<file path="config.mk">
export PLATFORM = asap7
export DESIGN_NAME = reduce_gate_db
export DESIGN_NICKNAME = d
export VERILOG_FILES = /design/src/rtl/gate_pkg.sv /design/src/rtl/db_chan.sv /design/src/rtl/reduce_gate_db.sv
export SDC_FILE = /design/constraint.sdc
export NUM_CORES = 1
export LEC_CHECK = 0
export BUFFER_PORTS_ARGS = -buffer_cell BUFx2_ASAP7_75t_R
export CORE_UTILIZATION = 45
export CORNER = BC
export CTS_BUF_LIST = BUFx8_ASAP7_75t_R BUFx16f_ASAP7_75t_R
export CTS_CLUSTER_SIZE = 30
export DETAILED_ROUTE_END_ITERATION = 6
export GPL_TIMING_DRIVEN = 0
export PLACE_DENSITY_LB_ADDON = 0.08
export SETUP_SLACK_MARGIN = 5.0
export SLEW_MARGIN = 20
export SYNTH_ARGS = -nofsm -noshare
export SYNTH_HDL_FRONTEND = slang
export SYNTH_HIERARCHICAL = 1
export SYNTH_MINIMUM_KEEP_SIZE = 0
export SYNTH_SLANG_ARGS = --single-unit
</file>
<file path="constraint.sdc">
# times in ps, capacitances in fF
create_clock -name clk -period 230 [get_ports clk]
set_input_delay 0 -clock clk [delete_from_list [all_inputs] [get_ports clk]]
set_output_delay 0 -clock clk [all_outputs]
set_load 1 [all_outputs]
</file>
<file path="src/rtl/gate_pkg.sv">
// rtl/gate_pkg.sv - shared op encodings and identity/empty-reduction tables
package gate_pkg;

    localparam int OP_W = 3;

    typedef enum logic [OP_W-1:0] {
        OP_AND   = 3'b000,
        OP_OR    = 3'b001,
        OP_XOR   = 3'b010,
        OP_NAND  = 3'b011,
        OP_NOR   = 3'b100,
        OP_XNOR  = 3'b101,
        OP_ZERO0 = 3'b110,
        OP_ZERO1 = 3'b111
    } op_e;

    // Value a masked-out channel contributes so it cannot affect the result.
    function automatic logic op_identity(input logic [OP_W-1:0] op);
        return (op == OP_AND) || (op == OP_NAND);
    endfunction

    // Result of reducing over zero channels.
    function automatic logic op_empty(input logic [OP_W-1:0] op);
        case (op)
            OP_AND, OP_NOR, OP_XNOR: return 1'b1;
            default:                 return 1'b0;
        endcase
    endfunction

endpackage

</file>
<file path="src/rtl/db_chan.sv">
// rtl/db_chan.sv - one channel: 2-flop synchronizer followed by debounce
//
// Ports:
//   clk, rstn : clock, synchronous active-low reset
//   x_i       : raw asynchronous input
//   xs_o      : debounced level
module db_chan #(
    parameter int DEB_CYCLES = 4
) (
    input  logic clk,
    input  logic rstn,
    input  logic x_i,
    output logic xs_o
);

    localparam int CW = $clog2(DEB_CYCLES + 1);

    logic          s1_q, s1_d;
    logic          s2_q, s2_d;
    logic          xs_q, xs_d;
    logic [CW-1:0] cnt_q, cnt_d;

    always_comb begin
        s1_d  = x_i;
        s2_d  = s1_q;
        xs_d  = xs_q;
        cnt_d = '0;
        if (s2_q != xs_q) begin
            // The DEB_CYCLES-th consecutive mismatch commits the new level;
            // the counter therefore never exceeds DEB_CYCLES-1.
            if (cnt_q == CW'(DEB_CYCLES - 1)) begin
                xs_d = s2_q;
            end else begin
                cnt_d = cnt_q + CW'(1);
            end
        end
    end

    always_ff @(posedge clk) begin
        if (!rstn) begin
            s1_q  <= 1'b0;
            s2_q  <= 1'b0;
            xs_q  <= 1'b0;
            cnt_q <= '0;
        end else begin
            s1_q  <= s1_d;
            s2_q  <= s2_d;
            xs_q  <= xs_d;
            cnt_q <= cnt_d;
        end
    end

    assign xs_o = xs_q;

endmodule

</file>
<file path="src/rtl/reduce_gate_db.sv">
// rtl/reduce_gate_db.sv - debounced N-channel masked reduction with change pulse
//
// Ports:
//   clk, rstn : clock, synchronous active-low reset
//   en        : output register update enable
//   op        : reduction select (AND/OR/XOR/NAND/NOR/XNOR, 11x -> 0)
//   mask      : per-channel include bits
//   x         : raw channel inputs
//   xs        : debounced channel levels
//   z         : registered reduction result
//   chg       : one-cycle pulse when z changes
module reduce_gate_db
    import gate_pkg::*;
#(
    parameter int N          = 4,
    parameter int DEB_CYCLES = 4
) (
    input  logic            clk,
    input  logic            rstn,
    input  logic            en,
    input  logic [OP_W-1:0] op,
    input  logic [N-1:0]    mask,
    input  logic [N-1:0]    x,
    output logic [N-1:0]    xs,
    output logic            z,
    output logic            chg
);

    logic [N-1:0] masked;
    logic         red;
    logic         z_q, z_d;
    logic         chg_q, chg_d;

    for (genvar i = 0; i < N; i++) begin : g_chan
        db_chan #(.DEB_CYCLES(DEB_CYCLES)) u_chan (
            .clk  (clk),
            .rstn (rstn),
            .x_i  (x[i]),
            .xs_o (xs[i])
        );
    end

    always_comb begin
        // Excluded channels take the op's identity so they are transparent.
        masked = (xs & mask) | (~mask & {N{op_identity(op)}});
        case (op)
            OP_AND:  red = &masked;
            OP_OR:   red = |masked;
            OP_XOR:  red = ^masked;
            OP_NAND: red = ~&masked;
            OP_NOR:  red = ~|masked;
            OP_XNOR: red = ~^masked;
            default: red = 1'b0;
        endcase
        if (mask == '0) begin
            red = op_empty(op);
        end
    end

    always_comb begin
        z_d   = z_q;
        chg_d = 1'b0;
        if (en) begin
            z_d   = red;
            chg_d = (red != z_q);
        end
    end

    always_ff @(posedge clk) begin
        if (!rstn) begin
            z_q   <= 1'b0;
            chg_q <= 1'b0;
        end else begin
            z_q   <= z_d;
            chg_q <= chg_d;
        end
    end

    assign z   = z_q;
    assign chg = chg_q;

endmodule

</file>
==> summary.md <==
| Metric | Value |
|---|---|
| Status | `complete, but fails checks` |
| Failing checks | `hold timing` |
| Via/cell ratio | `5.660` |
| TritonCTS clock tree | `done` |
| Synth unique cells | `27` |
| Warnings, synthesis | `36` |
| Critical path data arrival time | `roughly 220 ps` |
| # diodes | `0` |
| Clock skew | `1.582 ps` |
| Die width | `8.452 um` |
| CTS Buf Count | `3` |
| Post-Syn Area per Cell | `0.1378 um2` |
| Worst Hold Margin | `-0.2594 ps` |
| VDD IR max | `about 0.0048 V` |
| M3 wire len | `roughly 130 um` |
| Worst hold path type | `input pin to flop` |
| M4 wire len | `24 um` |
| Register area share after synthesis | `0.4047` |
| Syn Std Cell Area | `between 15 and 20 um2` |
| Die H | `around 8.5 um` |
| GRT Resource Usage Total | `0.05305` |
| Critical path peak fanout | `3` |
| Ports | `20` |
| First drt pass iteration count | `2` |
| Starting Density | `0.4695` |
| Max Clk Rate | `slightly above 5 GHz` |
| Non-filler instance count after layout | `215` |
| WL per Instance | `between 1 and 1.5 um` |
| Syn nets | `150` |
| Syn Inst Count | `between 100 and 150` |
| Die ar. | `71.44 um2` |
| H-tree Lvls | `1` |
| Max-cap violations | `0` |
| Overflow after GRT | `0` |
| Startpoint Class | `flop` |
| Worst slew pin tran | `67.16 ps` |
| Row cnt | `23` |
| Sink Count | `26` |
| Share of post-route cells with drive strength above 1 | `0.3905` |
| Leak pwr | `around 14 nW` |
| DRC Markers | `0` |
| Tcrit/Tclk final | `0.8522` |
| Final setup TNS | `0 ps` |
| RePlAce Congestion | `0.4850` |
| Flops & latches, synth | `26` |
| Setup CP Type | `flop to flop` |
| Dpl cells | `~200` |
| Kind of end point of the critical path | `flop` |
| Fin. Hold Viols | `1` |
| First-pass GRT wire length | `481 um` |
| Slew headroom | `0.7901` |
| Total number of vias | `1217` |
| Clock tree buffer depth | `2` |
| Final setup fails | `0` |
| Final ANT Viol Nets | `0` |
| Nets | `approximately 190` |
| Vias in the first global route | `about 1200` |
| Port bufs | `17` |
| CP required | `approximately 260 ps` |
| Post-layout min period | `196.0 ps` |
| Total routed wirelength | `280 um` |
| Layout area overhead | `21.64%` |
| PD cells | `15060 mW/mm2` |
| HPWL Detailed | `between 200 and 250 um` |
| Clock Tree Root | `BUFx8` |
| Initial DRC Count | `16` |
| WL M2 | `115 um` |
| RSZ-0062 raised after global routing | `no` |
| Total core area | `about 40 um2` |
| Largest net degree at the start of global routing | `29` |
| Pins Over Slew Limit | `0` |
| Clock Pin Slew Worst Setup and Hold Paths | `13 ps` |
| Clock latency on the worst-skew pair | `approximately 35 ps` |
synthesized netlist by cell type:
cell type	n	share of area
AND2x2	8	0.037
AND3x1	10	0.047
AND4x1	5	0.027
AND4x2	4	0.025
AND5x1	3	0.019
AO21x1	1	0.0047
AO22x1	2	0.014
AO22x2	2	0.016
AOI21x1	1	0.0062
AOI22x1	4	0.031
BUFx2	1	0.0039
BUFx6f	1	0.0078
DFFHQNx1	26	0.40
INVx1	19	0.044
NAND2x1	4	0.019
NOR2x1	6	0.028
OA211x2	4	0.025
OA21x2	3	0.016
OA31x2	1	0.012
OAI21x1	5	0.031
OR2x2	4	0.019
OR3x1	6	0.028
OR4x1	1	0.0054
OR5x1	2	0.012
XNOR2x1	4	0.037
XOR2x1	4	0.037
XOR2x2	5	0.043
metal layers:
metal / vias up / part of all wire / GRT usage
M1: 529 / - / -
M2: 630 / 0.41 / 0.1099
M3: 47 / 0.46 / 0.1028
M4: 11 / 0.086 / 0.02641
M5: 0 / 0.036 / 0.02142
M6: 0 / 0 / 0
M7: - / 0 / 0
area by class of cell:
class	instances	area, um2
inverter	19	0.8311
fill	231	17.12
timing repair buffer	30	2.187
sequential	26	7.582
clock buffer	3	0.5249
tap	46	1.341
multi-input combinational	89	10.10
buffer	2	0.2187
per-stage QoR:
step / power [mW] / cell area [um2] / hold WS, ps / utilization / setup WS [ps]
finish: 0.3433 / 22.79 / -0.2594 / 0.5711 / 33.99
global route: 0.3529 / 22.79 / 0.4242 / 0.5711 / 30.18
CTS: 0.3460 / 22.79 / 0.3411 / 0.5711 / 34.80
detailed placement: 0.2343 / 21.32 / 13.82 / 0.5342 / 30.19
global placement: 0.2336 / 21.32 / 13.77 / 0.5342 / 30.84
floorplan: 0.2213 / 18.74 / -0.5375 / - / 35.08
flip-flops by register name, indices dropped and copies added, names as in the netlist:
name,count
g_chan.u_chan/cnt_q,12
g_chan.u_chan/s1_q,4
g_chan.u_chan/s2_q,4
g_chan.u_chan/xs_o,4
chg,1
z,1
final timing paths:
path,from,to,slack [ps],cells after the start
setup / recovery,g_chan[0].u_chan/xs_o,chg,34,6
hold / removal,rstn,g_chan[0].u_chan/cnt_q[1],-0.3,2
setup reg to reg,g_chan[0].u_chan/xs_o,chg,34,6
hold reg to reg,g_chan[2].u_chan/cnt_q[0],g_chan[2].u_chan/cnt_q[0],42,1
cells in the final DEF (no fill, tap or decap), types with 2 or more instances in the layout:
cell type	netlist	final
AND4x1	5	5
BUFx2	1	31
OR5x1	2	2
AOI22x1	4	4
AND4x2	4	4
AND2x2	8	8
BUFx8	0	3
XOR2x2	5	5
AO22x2	2	2
AND3x1	10	10
INVx1	19	19
OR2x2	4	4
OAI21x1	5	5
AND5x1	3	3
NOR2x1	6	6
AO22x1	2	2
OR3x1	6	6
OA21x2	3	3
OA211x2	4	4
NAND2x1	4	4
XNOR2x1	4	4
DFFHQNx1	26	26
XOR2x1	4	4
worst max-delay path, stage by stage (launching register included):
cell	delay (ps)
DFFHQNx1	49
INVx1	17
AO22x2	26
XNOR2x1	20
XOR2x2	31
AND5x1	30
OR5x1	16
kinds of logic after synthesis:
kind of cell | Yosys count | synth area share
AND/OR/NAND/NOR | 53 | 0.2661
XOR/XNOR | 13 | 0.1175
flip-flops | 26 | 0.4047
AO/OA/AOI/OAI | 23 | 0.1556
buffers and inverters | 21 | 0.05603
report_power, final:
part / total [mW] / switching [mW] / leakage [nW] / internal, mW
registers: 0.178 / 0.00271 / 4.25 / 0.175
logic: 0.0559 / 0.0274 / 9.43 / 0.0285
clock network: 0.110 / 0.0502 / 0.457 / 0.0595
timing repair:
item	4_1_cts	5_1_grt
setup buffers	0	0
hold buffers	13	0
hold endpoints to repair	5	0
resized for setup	0	0
No activity file was read; power rests on OpenSTA's default activity.
